<file path="config.mk">
export PLATFORM = asap7
export DESIGN_NAME = ram_log_reader_flat
export DESIGN_NICKNAME = d
export VERILOG_FILES = /design/src/rtl/ram_log_reader_if.sv /design/src/rtl/ram_log_reader.sv /design/src/flat_wrapper.sv
export SDC_FILE = /design/constraint.sdc
export NUM_CORES = 1
export LEC_CHECK = 0
export ABC_AREA = 0
export BUFFER_PORTS_ARGS = -buffer_cell BUFx2_ASAP7_75t_R
export CAP_MARGIN = 20
export CORE_ASPECT_RATIO = 0.75
export CORE_MARGIN = 1
export CORE_UTILIZATION = 35
export CORNER = TC
export CTS_BUF_LIST = BUFx8_ASAP7_75t_R
export CTS_CLUSTER_SIZE = 24
export DETAILED_ROUTE_END_ITERATION = 10
export PLACE_DENSITY = 0.7
export SETUP_SLACK_MARGIN = 5.0
export SLEW_MARGIN = 20
export SYNTH_ARGS = -nofsm -noshare
export SYNTH_HDL_FRONTEND = slang
export SYNTH_SLANG_ARGS = --single-unit
</file>
<file path="constraint.sdc">
# times in ps, capacitances in fF
create_clock -name clk -period 360 [get_ports clk]
set_input_delay 54 -clock clk [delete_from_list [all_inputs] [get_ports clk]]
set_output_delay 54 -clock clk [all_outputs]
set_load 2 [all_outputs]
</file>
<file path="src/rtl/ram_log_reader_if.sv">
// Bundle of control, RAM read-port and stream signals for ram_log_reader.
// The master modport is the reader; slave is the surrounding system.
interface ram_log_reader_if #(
  parameter int RAM_WIDTH = 32,
  parameter int RAM_DEPTH = 32768
);
  localparam int ADDR_W = $clog2(RAM_DEPTH);

  logic                 i_start;
  logic [ADDR_W-1:0]    i_start_adrs;
  logic [ADDR_W:0]      i_num_words;
  logic                 i_abort;
  logic                 o_ram_en_read;
  logic [ADDR_W-1:0]    o_ram_read_adrs;
  logic [RAM_WIDTH-1:0] i_ram_data;
  logic [RAM_WIDTH-1:0] o_data;
  logic                 o_valid;
  logic                 i_ready;
  logic                 o_last;
  logic                 o_busy;
  logic                 o_done;
  logic [ADDR_W:0]      o_words_sent;
  logic [RAM_WIDTH-1:0] o_checksum;

  modport master (
    input  i_start, i_start_adrs, i_num_words, i_abort, i_ram_data, i_ready,
    output o_ram_en_read, o_ram_read_adrs, o_data, o_valid, o_last, o_busy,
           o_done, o_words_sent, o_checksum
  );

  modport slave (
    output i_start, i_start_adrs, i_num_words, i_abort, i_ram_data, i_ready,
    input  o_ram_en_read, o_ram_read_adrs, o_data, o_valid, o_last, o_busy,
           o_done, o_words_sent, o_checksum
  );
endinterface

</file>
<file path="src/rtl/ram_log_reader.sv">
// Reads a burst of consecutive log RAM words and streams them over valid/ready.
// Optional feature macro: RAM_LOG_READER_CHECKSUM_EN (running sum of accepted words).
module ram_log_reader #(
  parameter int RAM_WIDTH = 32,
  parameter int RAM_DEPTH = 32768
) (
  input  logic               clk,
  input  logic               i_reset,
  ram_log_reader_if.master   bus
);
  localparam int ADDR_W = $clog2(RAM_DEPTH);
  localparam logic [ADDR_W:0]   NUM_MAX   = (ADDR_W+1)'(RAM_DEPTH);
  localparam logic [ADDR_W:0]   NUM_ONE   = (ADDR_W+1)'(1);
  localparam logic [ADDR_W:0]   NUM_ZERO  = '0;
  localparam logic [ADDR_W-1:0] ADDR_LAST = ADDR_W'(RAM_DEPTH-1);
  localparam logic [ADDR_W-1:0] ADDR_ONE  = ADDR_W'(1);

  typedef enum logic [2:0] {IDLE, REQ, CAPT, SEND, DONE} state_e;

  state_e               state_q;
  logic [ADDR_W-1:0]    addr_q;
  logic [ADDR_W-1:0]    rd_adrs_q;
  logic [ADDR_W:0]      remaining_q;
  logic [ADDR_W:0]      words_q;
  logic [RAM_WIDTH-1:0] data_q;
  logic                 en_q;
  logic                 valid_q;
  logic                 last_q;
  logic                 busy_q;
  logic                 done_q;

  logic                 start_acc;
  logic                 handshake;
  logic [ADDR_W:0]      num_sat;
  logic [ADDR_W-1:0]    addr_next;

  assign start_acc = (state_q == IDLE) && bus.i_start;
  assign handshake = (state_q == SEND) && valid_q && bus.i_ready && !bus.i_abort;
  assign num_sat   = (bus.i_num_words > NUM_MAX) ? NUM_MAX : bus.i_num_words;
  assign addr_next = (addr_q == ADDR_LAST) ? '0 : addr_q + ADDR_ONE;

  // Abort wins over everything except a fresh start taken in IDLE.
  always_ff @(posedge clk or posedge i_reset) begin
    if (i_reset) begin
      state_q     <= IDLE;
      addr_q      <= '0;
      rd_adrs_q   <= '0;
      remaining_q <= '0;
      words_q     <= '0;
      data_q      <= '0;
      en_q        <= 1'b0;
      valid_q     <= 1'b0;
      last_q      <= 1'b0;
      busy_q      <= 1'b0;
      done_q      <= 1'b0;
    end else if (bus.i_abort && state_q != IDLE) begin
      state_q <= IDLE;
      en_q    <= 1'b0;
      valid_q <= 1'b0;
      last_q  <= 1'b0;
      busy_q  <= 1'b0;
      done_q  <= 1'b0;
    end else begin
      case (state_q)
        IDLE: begin
          if (start_acc) begin
            words_q <= '0;
            busy_q  <= 1'b1;
            if (num_sat == NUM_ZERO) begin
              state_q <= DONE;
              done_q  <= 1'b1;
            end else begin
              state_q     <= REQ;
              addr_q      <= bus.i_start_adrs;
              rd_adrs_q   <= bus.i_start_adrs;
              remaining_q <= num_sat;
              en_q        <= 1'b1;
            end
          end
        end
        REQ: begin
          en_q    <= 1'b0;
          state_q <= CAPT;
        end
        CAPT: begin
          data_q  <= bus.i_ram_data;
          valid_q <= 1'b1;
          last_q  <= (remaining_q == NUM_ONE);
          state_q <= SEND;
        end
        SEND: begin
          if (handshake) begin
            valid_q <= 1'b0;
            last_q  <= 1'b0;
            words_q <= words_q + NUM_ONE;
            if (remaining_q == NUM_ONE) begin
              state_q <= DONE;
              done_q  <= 1'b1;
            end else begin
              state_q     <= REQ;
              addr_q      <= addr_next;
              rd_adrs_q   <= addr_next;
              remaining_q <= remaining_q - NUM_ONE;
              en_q        <= 1'b1;
            end
          end
        end
        DONE: begin
          done_q  <= 1'b0;
          busy_q  <= 1'b0;
          state_q <= IDLE;
        end
        default: state_q <= IDLE;
      endcase
    end
  end

`ifdef RAM_LOG_READER_CHECKSUM_EN
  logic [RAM_WIDTH-1:0] sum_q;

  always_ff @(posedge clk or posedge i_reset) begin
    if (i_reset) begin
      sum_q <= '0;
    end else if (start_acc) begin
      sum_q <= '0;
    end else if (handshake) begin
      sum_q <= sum_q + data_q;
    end
  end

  assign bus.o_checksum = sum_q;
`else
  assign bus.o_checksum = '0;
`endif

  assign bus.o_ram_en_read   = en_q;
  assign bus.o_ram_read_adrs = rd_adrs_q;
  assign bus.o_data          = data_q;
  assign bus.o_valid         = valid_q;
  assign bus.o_last          = last_q;
  assign bus.o_busy          = busy_q;
  assign bus.o_done          = done_q;
  assign bus.o_words_sent    = words_q;
endmodule

</file>
<file path="src/flat_wrapper.sv">
// flat-port wrapper written by rule: the top's interface ports become plain ports
module ram_log_reader_flat 
#(
  parameter int RAM_WIDTH = 32,
  parameter int RAM_DEPTH = 32768
)
  (clk, i_reset, bus_i_start, bus_i_start_adrs, bus_i_num_words, bus_i_abort, bus_i_ram_data, bus_i_ready, bus_o_ram_en_read, bus_o_ram_read_adrs, bus_o_data, bus_o_valid, bus_o_last, bus_o_busy, bus_o_done, bus_o_words_sent, bus_o_checksum);
  ram_log_reader_if #(.RAM_WIDTH(RAM_WIDTH), .RAM_DEPTH(RAM_DEPTH)) bus_i ();
  input  logic clk;
  input  logic i_reset;
  input wire logic [$bits(bus_i.i_start)-1:0] bus_i_start;
  input wire logic [$bits(bus_i.i_start_adrs)-1:0] bus_i_start_adrs;
  input wire logic [$bits(bus_i.i_num_words)-1:0] bus_i_num_words;
  input wire logic [$bits(bus_i.i_abort)-1:0] bus_i_abort;
  input wire logic [$bits(bus_i.i_ram_data)-1:0] bus_i_ram_data;
  input wire logic [$bits(bus_i.i_ready)-1:0] bus_i_ready;
  output wire logic [$bits(bus_i.o_ram_en_read)-1:0] bus_o_ram_en_read;
  output wire logic [$bits(bus_i.o_ram_read_adrs)-1:0] bus_o_ram_read_adrs;
  output wire logic [$bits(bus_i.o_data)-1:0] bus_o_data;
  output wire logic [$bits(bus_i.o_valid)-1:0] bus_o_valid;
  output wire logic [$bits(bus_i.o_last)-1:0] bus_o_last;
  output wire logic [$bits(bus_i.o_busy)-1:0] bus_o_busy;
  output wire logic [$bits(bus_i.o_done)-1:0] bus_o_done;
  output wire logic [$bits(bus_i.o_words_sent)-1:0] bus_o_words_sent;
  output wire logic [$bits(bus_i.o_checksum)-1:0] bus_o_checksum;
  assign bus_i.i_start = bus_i_start;
  assign bus_i.i_start_adrs = bus_i_start_adrs;
  assign bus_i.i_num_words = bus_i_num_words;
  assign bus_i.i_abort = bus_i_abort;
  assign bus_i.i_ram_data = bus_i_ram_data;
  assign bus_i.i_ready = bus_i_ready;
  assign bus_o_ram_en_read = bus_i.o_ram_en_read;
  assign bus_o_ram_read_adrs = bus_i.o_ram_read_adrs;
  assign bus_o_data = bus_i.o_data;
  assign bus_o_valid = bus_i.o_valid;
  assign bus_o_last = bus_i.o_last;
  assign bus_o_busy = bus_i.o_busy;
  assign bus_o_done = bus_i.o_done;
  assign bus_o_words_sent = bus_i.o_words_sent;
  assign bus_o_checksum = bus_i.o_checksum;
  ram_log_reader #(.RAM_WIDTH(RAM_WIDTH), .RAM_DEPTH(RAM_DEPTH)) u_core (.clk(clk), .i_reset(i_reset), .bus(bus_i));
endmodule
</file>
---- Word-level counts from Yosys, hierarchy flattened ----
Cells that the tools add are included.
operators by class
  mux-type cells .......................... 41
  $lt $le $gt $ge ......................... 1
  bitwise operators ....................... 1
  reductions and logical operators ........ 22
  $add $sub $neg .......................... 3
  equal/unequal tests ..................... 16
operators with widths
  cell                   number
  $mux 16                7
  $mux 15                5
  $pmux 16 s2            2
  $pmux 15 s2            1
  $add 16x1->16 const B  1
  $eq 16x1->1 const B    1
  $gt 16x16->1 const B   1
  $logic_not 16->1       1
  $sub 16x1->16 const B  1
  $add 15x1->15 const B  1
  $eq 15x15->1 const B   1
  $mux 1                 15
  $mux 3                 5
  $ne 3x3->1 const B     4
  $pmux 3 s4             1
  $reduce_and 5->1       2
  $reduce_bool 3->1      3
  $reduce_and 2->1       4
  $reduce_bool 4->1      2
  $eq 3x2->1 const B     2
  $ne 3x2->1 const B     2
  $pmux 1 s2             3
  $pmux 1 s3             2
  $reduce_and 6->1       1
  other kinds (10)       16
word-level totals
  logic and storage cells ................. 94
  input port bits ......................... 68
  register bits ........................... 87

---- Logic depth before layout (Yosys ltp) ----
Gate-level depths: netlist of the first run.
  word-level depth ........................ 7
  depth in mapped cells ................... 8

---- Least setup slack after synthesis of the first run ----
Ideal clock, no wire load.
  path kind ............................... reg2reg
  start ................................... reg u_core.words_q[2], in the netlist u_core.bus.o_words_sent[2]
  end ..................................... reg u_core.words_q[15], in the netlist u_core.bus.o_words_sent[15]
  period minus slack after synthesis ...... 330.9 ps
  setup slack ............................. 29.1 ps
  arrival ................................. 311.2 ps
  cell stages (with the launch flop) ...... 7
  path through ............................ DFFASRHQNx1 OR4x2 OR3x1 OR5x1 OR3x2 OAI21x1 AND3x2
on the way
  cells in the longest elaborated chain, start to end .. 3
RTL lines
  what                    RTL line              text
  from (decl)             ram_log_reader.sv:24  logic [ADDR_W:0] words_q;
  from (signal assigned)  ram_log_reader.sv:95  words_q <= words_q + NUM_ONE;
  $add 16x1->16           ram_log_reader.sv:95
  $mux 16                 ram_log_reader.sv:92  if (handshake) begin
  $pmux 16 s2             ram_log_reader.sv:64  case (state_q)
Every way passes these cells. The select of a mux whose other input is x is not followed.
A chain may end at the register's enable or synchronous reset.

---- Worst setup path in the final report of the first run ----
  start ................................... reg u_core.state_q[1]
  end ..................................... reg u_core.words_q[9], in the netlist u_core.bus.o_words_sent[9]
on the way
  cells in the longest elaborated chain, start to end .. 6
RTL lines
  what                             RTL line                                    text
  from (decl)                      ram_log_reader.sv:20                        state_e state_q;
  from (signal assigned)           ram_log_reader.sv:45                        state_q <= IDLE;
  from (signal assigned)           ram_log_reader.sv:57                        state_q <= IDLE;
  from (signal assigned)           ram_log_reader.sv:70                        state_q <= DONE;
  $eq 3x2->1                       ram_log_reader.sv:38, ram_log_reader.sv:64
  $logic_and 1x1->1 (3 in series)  ram_log_reader.sv:38                        assign handshake = (state_q == SEND) && valid_q && bus.i_ready && !bus.i_abort;
  $ne 2x1->1 (no line)             n/a
  $reduce_and 4->1 (no line)       n/a
Several ways; a longest one is shown, not always the timed one.

==> metrics.csv, run 1 <==
stage,metric,value,unit
cts,clock buffer depth,2,
cts,clock latency on the worst-skew pair,56,ps
min_path,Tightest Hold Check Type,in2reg,
layout,area delta synth->final,23.5,%
pwr,VDD IR max,4.14,mV
synth,Synth area leader,DFFASRHQNx1,
layout,share of cells above drive strength 1,33.4,%
setup_path,Setup crit end,u_core.bus.o_words_sent[9],
synth,Synth Register Bits,87,
pwr,Leak,62.3,nW
sta,Tmin final,333,ps
cts,clock-pin slew of the registers on the worst-case setup and hold paths,17,ps
layout,n_diodes,0,
cts,# clock sinks,87,
sta,"Period Utilization, post-route",92.5,%
synth,Synth Cell Area,73.8,um^2
synth,most common cell in the netlist,DFFASRHQNx1,
flow_run,max-cap violations,0,
setup_path,CP startpoint kind,flip-flop,
placed_design,PortBufs,135,
synth,Main synth FF type,DFFASRHQNx1,
drt,antenna-violating nets left,0,
pwr,PD cells,16400,nW/um^2
floorplan,I/O pin cnt,168,
sta,skew final,4.19,ps
sta,RSZ-0062 raised after global routing,false,
drt,WL/cell,1.94,um
drt,Post-Route WL,1680,um
synth,Post-Syn Instances,553,
synth,Yosys Warn Count,1,
layout,nets,839,
setup_path,Worst setup EP type,flip-flop,
pwr,P_int,889,uW
pwr,overall power,1.49,mW
sta,max-slew violations,0,
layout,FILL cells,1121,
synth,asr flop ratio synth,100,%
pwr,clock share of power,13.8,%
drt,DRC,0,
floorplan,Initial Util,35.5,%
cts,H-tree levels,3,
cts,CTS tree,done,
pwr,Comb power frac,51.6,%
synth,post-synthesis sequential area ratio,44.7,%
outcome,status,"complete, no violations",
grt,GRT overflow,0,
setup_path,Reg2Reg Capture Point,u_core.bus.o_words_sent[9],
drt,drt first pass iters,4,
pwr,Sw Pwr,603,uW
sta,"Hold Vio Cnt, Final",0,
setup_path,Worst Setup SP,u_core.state_q[1],
placed_design,post-DP HPWL,1280,um
sta,final setup fails,0,
cts,hold_buf cts,0,
setup_path,r2r startpoint,u_core.state_q[1],
sta,Slew headroom,58.7,%
setup_path,Reg2Reg Depth,6,
synth,Synth top area share,44.7,%
grt,global-route wire length before repair,2610,um
floorplan,height of the die,14.6,um
grt,vias in the first global route,5369,
placed_design,gpl congestion,0.543,
setup_path,worst path required time,399,ps
synth,unique cell type count in the Yosys netlist,34,
synth,syn avg cell area,0.133,um^2
setup_path,register-to-register setup slack,27,ps
grt,largest net degree at the start of global routing,47,
setup_path,critical path type,reg2reg,
pwr,Switching Share,40.4,%
cts,total CTS buffers,9,
drt,via count,5780,
sta,final setup TNS,0,ps
pwr,sequential share of power,34.6,%
sta,Max Clk Rate,3.00,GHz
sta,worst-margin pin slew,132,ps
floorplan,Site Rows,46,
grt,GRT Total Usage,7.50,%
drt,via/cell ratio,6.66,
cts,clock root buffer,BUFx8,
synth,"top cells by area, synth","DFFASRHQNx1, OA21x2, BUFx2",
synth,top post-synthesis cells by count,"DFFASRHQNx1, INVx1, BUFx2, OA21x2, AO21x1",
setup_path,Worst Path Arrival,373,ps
floorplan,core area,208,um^2
floorplan,die area,274,um^2
drt,initial drt markers,141,
floorplan,Die W,18.8,um
cts,setup bufs post-CTS,0,
setup_path,Max Fanout on Critical Path,15,
cts,Resize count post-CTS,0,
## per-stage QoR
step / setup WS (ps) / hold WS (ps) / instance area (um^2) / cells / util, %
6_report: 26.9 / 17.8 / 91.1 / 868 / 43.8
2_1_floorplan: 29.1 / 55.3 / 78.9 / 670 / -
5_1_grt: 15.0 / 14.7 / 91.1 / 868 / 43.8
3_5_place_dp: 17.5 / 57.7 / 88.7 / 852 / 42.7
3_3_place_gp: 20.5 / 57.2 / 88.7 / 852 / 42.7
4_1_cts: 26.1 / 15.4 / 91.1 / 868 / 43.8
## power groups by stage
stage          Combinational, mW  Sequential (mW)  Clock, mW
2_1_floorplan              0.614            0.505          0
3_3_place_gp               0.767            0.521          0
3_5_place_dp               0.775            0.521          0
4_1_cts                    0.774            0.516      0.210
5_1_grt                    0.811            0.526      0.219
6_report                   0.770            0.517      0.205
## critical path, stage by stage, from the launching register on
cell	delay [ps]
DFFASRHQNx1	90
XOR2x2	44
OR3x1	32
AO211x2	44
OR4x2	56
XNOR2x2	31
AND2x2	19
## registers in the layout (all words and copies together), names as in the netlist
name,cells
u_core.bus.o_data,32
u_core.bus.o_words_sent,16
u_core.remaining_q,16
u_core.addr_q,15
u_core.state_q,3
u_core.bus.o_busy,1
u_core.bus.o_done,1
u_core.bus.o_last,1
u_core.bus.o_ram_en_read,1
u_core.bus.o_valid,1
## worst min-delay path by stage
stage,from,endpoint,slack (ps),cells past startpoint
finish,bus_i_abort,u_core.state_q[1],18,2
global route,bus_i_abort,u_core.state_q[1],15,2
CTS,bus_i_abort,u_core.state_q[1],15,2
detailed placement,u_core.bus.o_last,u_core.bus.o_last,58,1
global placement,u_core.addr_q[14],u_core.addr_q[14],57,1
floorplan,u_core.addr_q[14],u_core.addr_q[14],55,1
## cell families (layout without fill, tap and decap cells)
kind of cell	count (synthesis)	in the layout	synth area share, %
flip-flops	87	87	44.7
AO/OA/AOI/OAI	170	170	24.9
buffers and inverters	145	251	10.9
other	2	119	0.119
AND/OR/NAND/NOR	141	141	17.5
XOR/XNOR	8	8	1.78
## metal layers
layer  wire length [um]  up-vias  track usage, %
M3                  746      405            13.2
M7                    0        -               0
M1                    -     2141               -
M4                  172      121            3.37
M5                  104        0            3.07
M6                    0        0               0
M2                  658     3113            17.5
## placed cells by master, fill, tap and decap left out, types with 2 or more instances in the layout
cell / count
AND2x2: 21
AND3x1: 17
AND3x2: 2
AND4x1: 6
AO211x2: 2
AO21x1: 47
AO22x1: 13
AO32x1: 15
AOI21x1: 18
BUFx2: 135
BUFx3: 9
BUFx6f: 4
BUFx8: 10
DFFASRHQNx1: 87
INVx1: 87
INVx4: 2
NAND2x1: 39
NAND3x1: 2
NOR2x1: 12
OA211x2: 3
OA21x2: 49
OAI21x1: 16
OAI22x1: 4
OR2x2: 8
OR3x1: 18
OR4x1: 7
OR4x2: 2
OR5x1: 6
TIEHIx1: 87
TIELOx1: 32
XNOR2x1: 2
XNOR2x2: 5
## layout make-up
cell class | count | area (um^2) | share of cell area, %
Inverter | 86 | 3.79 | 4.16
Multi-Input combinational cell | 319 | 32.7 | 35.8
Clock inverter | 6 | 0.642 | 0.704
Clock buffer | 10 | 1.75 | 1.92
Tie cell | 119 | 5.21 | 5.71
Tap cell | 92 | 2.68 | 2.94
Timing Repair Buffer | 149 | 11.4 | 12.5
Sequential cell | 87 | 33.0 | 36.2
Power figures use the tool's default switching activity.
==> inputs of run 2 (changes only) <==
--- a/config.mk
+++ b/config.mk
@@ -10,5 +10,4 @@
 export CAP_MARGIN = 20
 export CORE_ASPECT_RATIO = 0.75
-export CORE_MARGIN = 1
 export CORE_UTILIZATION = 35
 export CORNER = TC
==> constraint.sdc (replaced) <==
# times in ps, capacitances in fF
create_clock -name clk -period 360 [get_ports clk]
set_input_delay 108 -clock clk [delete_from_list [all_inputs] [get_ports clk]]
set_output_delay 108 -clock clk [all_outputs]
set_load 2 [all_outputs]
==> metrics.csv, run 2 (synthesis gave the netlist of run 1 again) <==
stage,metric,value,unit,change
outcome,status,"complete, no violations",,
setup_path,worst path required time,398,ps,about the same
cts,total CTS buffers,9,,unchanged
sta,skew final,4.64,ps,+0.447 ps
cts,CTS tree,done,,
floorplan,core area,208,um^2,unchanged
placed_design,Cells after DPL,865,,+1.5%
layout,share of cells above drive strength 1,34.7,%,+1.3 points
pwr,overall power,1.51,mW,+1.5%
floorplan,Site Rows,46,,unchanged
cts,H-tree levels,3,,unchanged
min_path,Tightest Hold Check Type,reg2reg,,
setup_path,CP startpoint kind,flip-flop,,
layout,"commonest non-fill, non-tap cell in the layout",BUFx2,,
setup_path,"most used cell, CP",AND3x1,,
sta,"Hold Vio Cnt, Final",0,,unchanged
layout,Layout Utilization,44.6,%,+0.76 points
cts,clock buffer depth,2,,unchanged
layout,Final Instance Count excl. Fillers,882,,+1.6%
layout,Largest register FFs,32,,unchanged
layout,area delta synth->final,25.6,%,
grt,GRT Total Usage,7.47,%,-0.031 points
drt,WL/cell,1.90,um,-2.1%
drt,antenna-violating nets left,0,,unchanged
layout,n_diodes,0,,unchanged
floorplan,Die W,18.8,um,unchanged
cts,clock root buffer,BUFx8,,
layout,FILL cells,1120,,-0.089%
floorplan,height of the die,14.6,um,unchanged
placed_design,PortBufs,135,,unchanged
drt,drt first pass iters,3,,-1
placed_design,gpl congestion,0.549,,+1.1%
drt,via count,5738,,-0.73%
grt,global-route wire length before repair,2590,um,-0.65%
setup_path,critical path type,reg2reg,,
sta,final setup fails,0,,unchanged
placed_design,post-DP HPWL,1280,um,+0.14%
cts,clock latency on the worst-skew pair,57,ps,about the same
grt,vias in the first global route,5303,,-1.2%
drt,via/cell ratio,6.51,,-2.3%
setup_path,Max stage delay on crit path,83,ps,-7 ps
sta,Max Clk Rate,2.93,GHz,-2.5%
grt,GRT overflow,0,,unchanged
sta,"Period Utilization, post-route",94.9,%,+2.4 points
setup_path,Worst setup EP type,flip-flop,,
setup_path,Max Fanout on Critical Path,28,,+13
sta,Tmin final,342,ps,+8.67 ps
layout,nets,853,,+1.7%
setup_path,critical path cell sequence,INVx1 -> AND3x1 -> BUFx4f -> AND3x1 -> AO32x1 -> AO21x1,,
drt,initial drt markers,133,,-5.7%
layout,fin area,92.7,um^2,+1.7%
drt,DRC,0,,unchanged
pwr,PD cells,16300,nW/um^2,-0.27%
drt,Post-Route WL,1670,um,-0.48%
cts,hold_buf cts,0,,unchanged
sta,setup ws final,18.2,ps,-8.67 ps
grt,largest net degree at the start of global routing,46,,-2.1%
cts,clock-pin slew of the registers on the worst-case setup and hold paths,18,ps,about the same
setup_path,CP max-delay cell,DFFASRHQNx1,,
cts,# clock sinks,87,,unchanged
floorplan,I/O pin cnt,168,,unchanged
setup_path,Worst Path Arrival,380,ps,+7 ps
sta,RSZ-0062 raised after global routing,false,,
sta,Slew headroom,54.8,%,-3.9 points
layout,"commonest non-fill, non-tap cells in the layout","BUFx2, DFFASRHQNx1, TIEHIx1",,
pwr,Leak,64.6,nW,+3.8%
sta,worst-margin pin slew,145,ps,+12.4 ps
floorplan,die area,274,um^2,unchanged
sta,max-slew violations,0,,unchanged
placed_design,DP Worst Slack,-25.7,ps,-43.2 ps
floorplan,Initial Util,35.5,%,unchanged
pwr,VDD IR max,3.75,mV,-9.5%
placed_design,placed cell area,89.9,um^2,+1.3%
flow_run,max-cap violations,0,,unchanged
run 2: metrics by stage:
step                      hold WS (ps)  setup TNS [ps]
after floorplan                   55.3               0
after global placement            56.7            -373
after detailed placement          57.2            -476
after CTS                         57.0               0
after global routing              58.2               0
final                             56.5               0
run 2: what timing repair did:
action	4_1_cts	5_1_grt
endpoints found under the setup margin	0	6
setup buffers	0	1
resized for setup	0	1
run 2: path summary, 6_finish.rpt:
check,endpoint,slack [ps],cells past startpoint,from
max reg2reg,u_core.remaining_q[13],18,6,u_core.state_q[0]
min reg2reg,u_core.bus.o_last,56,1,u_core.bus.o_last
min,u_core.bus.o_last,56,1,u_core.bus.o_last
max,u_core.remaining_q[13],18,6,u_core.state_q[0]
max in group asynchronous,u_core.remaining_q[1],190,3,i_reset
min in group asynchronous,u_core.bus.o_data[10],80,2,i_reset
run 2: final cells by class:
cell class / count / area, um^2 / area share, %
clock buffer: 9 / 1.57 / 1.70
clock inverter: 7 / 1.09 / 1.18
inverter: 86 / 3.79 / 4.09
multi-input combinational: 319 / 32.7 / 35.2
sequential: 87 / 33.0 / 35.6
tap: 92 / 2.68 / 2.89
tie: 119 / 5.21 / 5.61
timing repair buffer: 163 / 12.7 / 13.7
run 2: where the power goes:
part           total, mW  leakage [nW]  internal [mW]  switching (mW)
combinational      0.788          46.8          0.385           0.403
clock              0.211          2.97         0.0967           0.114
sequential         0.515          14.9          0.415          0.0995
total               1.51          64.6          0.897           0.617
run 2: per-layer routing:
layer	share of wire (%)	wire length (um)	GRT usage, %	vias up
M5	6.2	103	3.09	0
M7	0	0	0	-
M4	10	167	3.07	121
M2	39	659	17.3	3060
M3	44	743	13.5	387
M6	0	0	0	0
M1	-	-	-	2170
run 2: critical path: cells and delay by family (launching register included):
kind	cells	cell delay [ps]
and+or+nand+nor	2	100
AOI/OAI and AO/OA	2	48
buffers and inverters	2	84
DFF	1	83
==> inputs of run 3 (changes only) <==
Settings changed: RECOVER_POWER set to 50.
==> metrics.csv, run 3 (synthesis gave the netlist of run 1 again) <==
stage,metric,value,unit,change
placed_design,post-DP HPWL,1280,um,unchanged
cts,total CTS buffers,9,,unchanged
drt,via count,5717,,-0.37%
floorplan,core area,208,um^2,unchanged
cts,clock root buffer,BUFx8,,
grt,global-route wire length before repair,2590,um,unchanged
flow_run,max-cap violations,0,,unchanged
layout,share of cells above drive strength 1,34.6,%,-0.13 points
cts,# clock sinks,87,,unchanged
cts,CTS tree,done,,
pwr,sequential share of power,34.1,%,about the same
cts,H-tree levels,3,,unchanged
placed_design,PortBufs,135,,unchanged
sta,Tmin final,345,ps,+2.88 ps
outcome,status,finished with violations,,
floorplan,height of the die,14.6,um,unchanged
cts,clock buffer depth,2,,unchanged
layout,FILL cells,1123,,+0.27%
drt,initial drt markers,129,,-3.0%
sta,final setup fails,0,,unchanged
pwr,Sw Pwr,616,uW,about the same
sta,max-slew violations,46,,+46
cts,clock-pin slew of the registers on the worst-case setup and hold paths,19,ps,about the same
placed_design,placed cell area,89.9,um^2,unchanged
grt,GRT overflow,0,,unchanged
drt,drt first pass iters,3,,unchanged
sta,final setup TNS,0,ps,unchanged
sta,worst-margin pin slew,384,ps,+240 ps
pwr,Switching Share,40.8,%,about the same
setup_path,Worst Path Arrival,382,ps,+3 ps
sta,skew final,4.64,ps,+0.00306 ps
layout,"commonest non-fill, non-tap cell in the layout",BUFx2,,
pwr,clock share of power,13.9,%,about the same
sta,Max Clk Rate,2.90,GHz,-0.84%
setup_path,Max Fanout on Critical Path,14,,-50%
placed_design,Cells after DPL,865,,unchanged
sta,"Period Utilization, post-route",95.7,%,+0.80 points
pwr,P_int,896,uW,about the same
drt,via/cell ratio,6.48,,-0.37%
cts,hold_buf cts,0,,unchanged
layout,nets,853,,unchanged
pwr,PD cells,16300,nW/um^2,+0.12%
drt,Post-Route WL,1670,um,-0.24%
layout,Final Instance Count excl. Fillers,882,,unchanged
grt,GRT Total Usage,7.47,%,unchanged
setup_path,register-to-register setup slack,15,ps,-3 ps
layout,area delta synth->final,25.4,%,
grt,largest net degree at the start of global routing,46,,unchanged
drt,antenna-violating nets left,0,,unchanged
cts,clock latency on the worst-skew pair,57,ps,about the same
layout,n_diodes,0,,unchanged
outcome,failing checks,slew limit,,
sta,"Hold Vio Cnt, Final",0,,unchanged
setup_path,CP startpoint kind,flip-flop,,
pwr,Comb power frac,52.0,%,about the same
setup_path,worst path required time,398,ps,about the same
layout,fin area,92.5,um^2,-0.20%
floorplan,I/O pin cnt,168,,unchanged
drt,DRC,0,,unchanged
floorplan,Site Rows,46,,unchanged
floorplan,die area,274,um^2,unchanged
placed_design,gpl congestion,0.549,,unchanged
layout,"commonest non-fill, non-tap cells in the layout","BUFx2, INVx1, DFFASRHQNx1, TIEHIx1, OA21x2",,
drt,WL/cell,1.89,um,-0.24%
pwr,Leak,64.3,nW,-0.56%
pwr,VDD IR max,3.75,mV,-0.12%
sta,Slew headroom,-20.1,%,-75 points
grt,vias in the first global route,5303,,unchanged
floorplan,Die W,18.8,um,unchanged
floorplan,Initial Util,35.5,%,unchanged
setup_path,critical path type,reg2reg,,
sta,RSZ-0062 raised after global routing,false,,
setup_path,Worst setup EP type,flip-flop,,
min_path,Tightest Hold Check Type,reg2reg,,
layout,Largest register FFs,32,,unchanged
[run 3: worst paths after layout]
path / end / depth (start not counted) / startpoint
max: u_core.bus.o_words_sent[9] / 7 / u_core.state_q[0]
min: u_core.bus.o_last / 1 / u_core.bus.o_last
max reg2reg: u_core.bus.o_words_sent[9] / 7 / u_core.state_q[0]
min reg2reg: u_core.bus.o_last / 1 / u_core.bus.o_last
max in group asynchronous: u_core.remaining_q[11] / 3 / i_reset
min in group asynchronous: u_core.bus.o_data[10] / 2 / i_reset
[run 3: area by class of cell]
| class | count | area (um^2) | area share [%] |
|---|---|---|---|
| Sequential cell | 87 | 33.0 | 35.6 |
| Multi-Input combinational cell | 319 | 32.7 | 35.3 |
| Timing Repair Buffer | 163 | 12.6 | 13.6 |
| Tie cell | 119 | 5.21 | 5.63 |
| Inverter | 86 | 3.76 | 4.07 |
| Tap cell | 92 | 2.68 | 2.90 |
| Clock buffer | 9 | 1.57 | 1.70 |
| Clock inverter | 7 | 1.09 | 1.18 |
[run 3: repair_timing]
item                                   4_1_cts  5_1_grt
resized for setup                            0        1
setup endpoints to repair                    0        6
endpoints found under the hold margin        0        0
setup buffers                                0        1
[run 3: routing by layer]
metal	GRT usage (%)	wire, um
M2	17.3	656
M3	13.5	740
M4	3.07	169
M5	3.09	103
M6	0	0
M7	0	0
[run 3: power groups by stage]
stage / Clock [mW] / Sequential (mW) / Combinational, mW
detailed placement: 0 / 0.520 / 0.789
global route: 0.225 / 0.523 / 0.826
floorplan: 0 / 0.505 / 0.614
global placement: 0 / 0.520 / 0.781
finish: 0.211 / 0.515 / 0.787
CTS: 0.217 / 0.514 / 0.790
[run 3: worst max-delay path, cell delays in order (launching register included)]
cell and delay [ps]:
DFFASRHQNx1 81, BUFx2 35, AND4x1 36, AOI21x1 19, AO211x2 47, OR4x2 55, XNOR2x2 31, AND2x2 19
[run 3: stage by stage]
stage	util, %	setup slack, ps	hold WS (ps)	total power, mW
6_report	44.5	15.3	56.5	1.51
2_1_floorplan	-	5.62	55.3	1.12
5_1_grt	44.5	5.70	58.2	1.57
4_1_cts	44.5	14.5	57.0	1.52
3_3_place_gp	43.3	-21.3	56.7	1.30
3_5_place_dp	43.3	-25.7	57.2	1.31
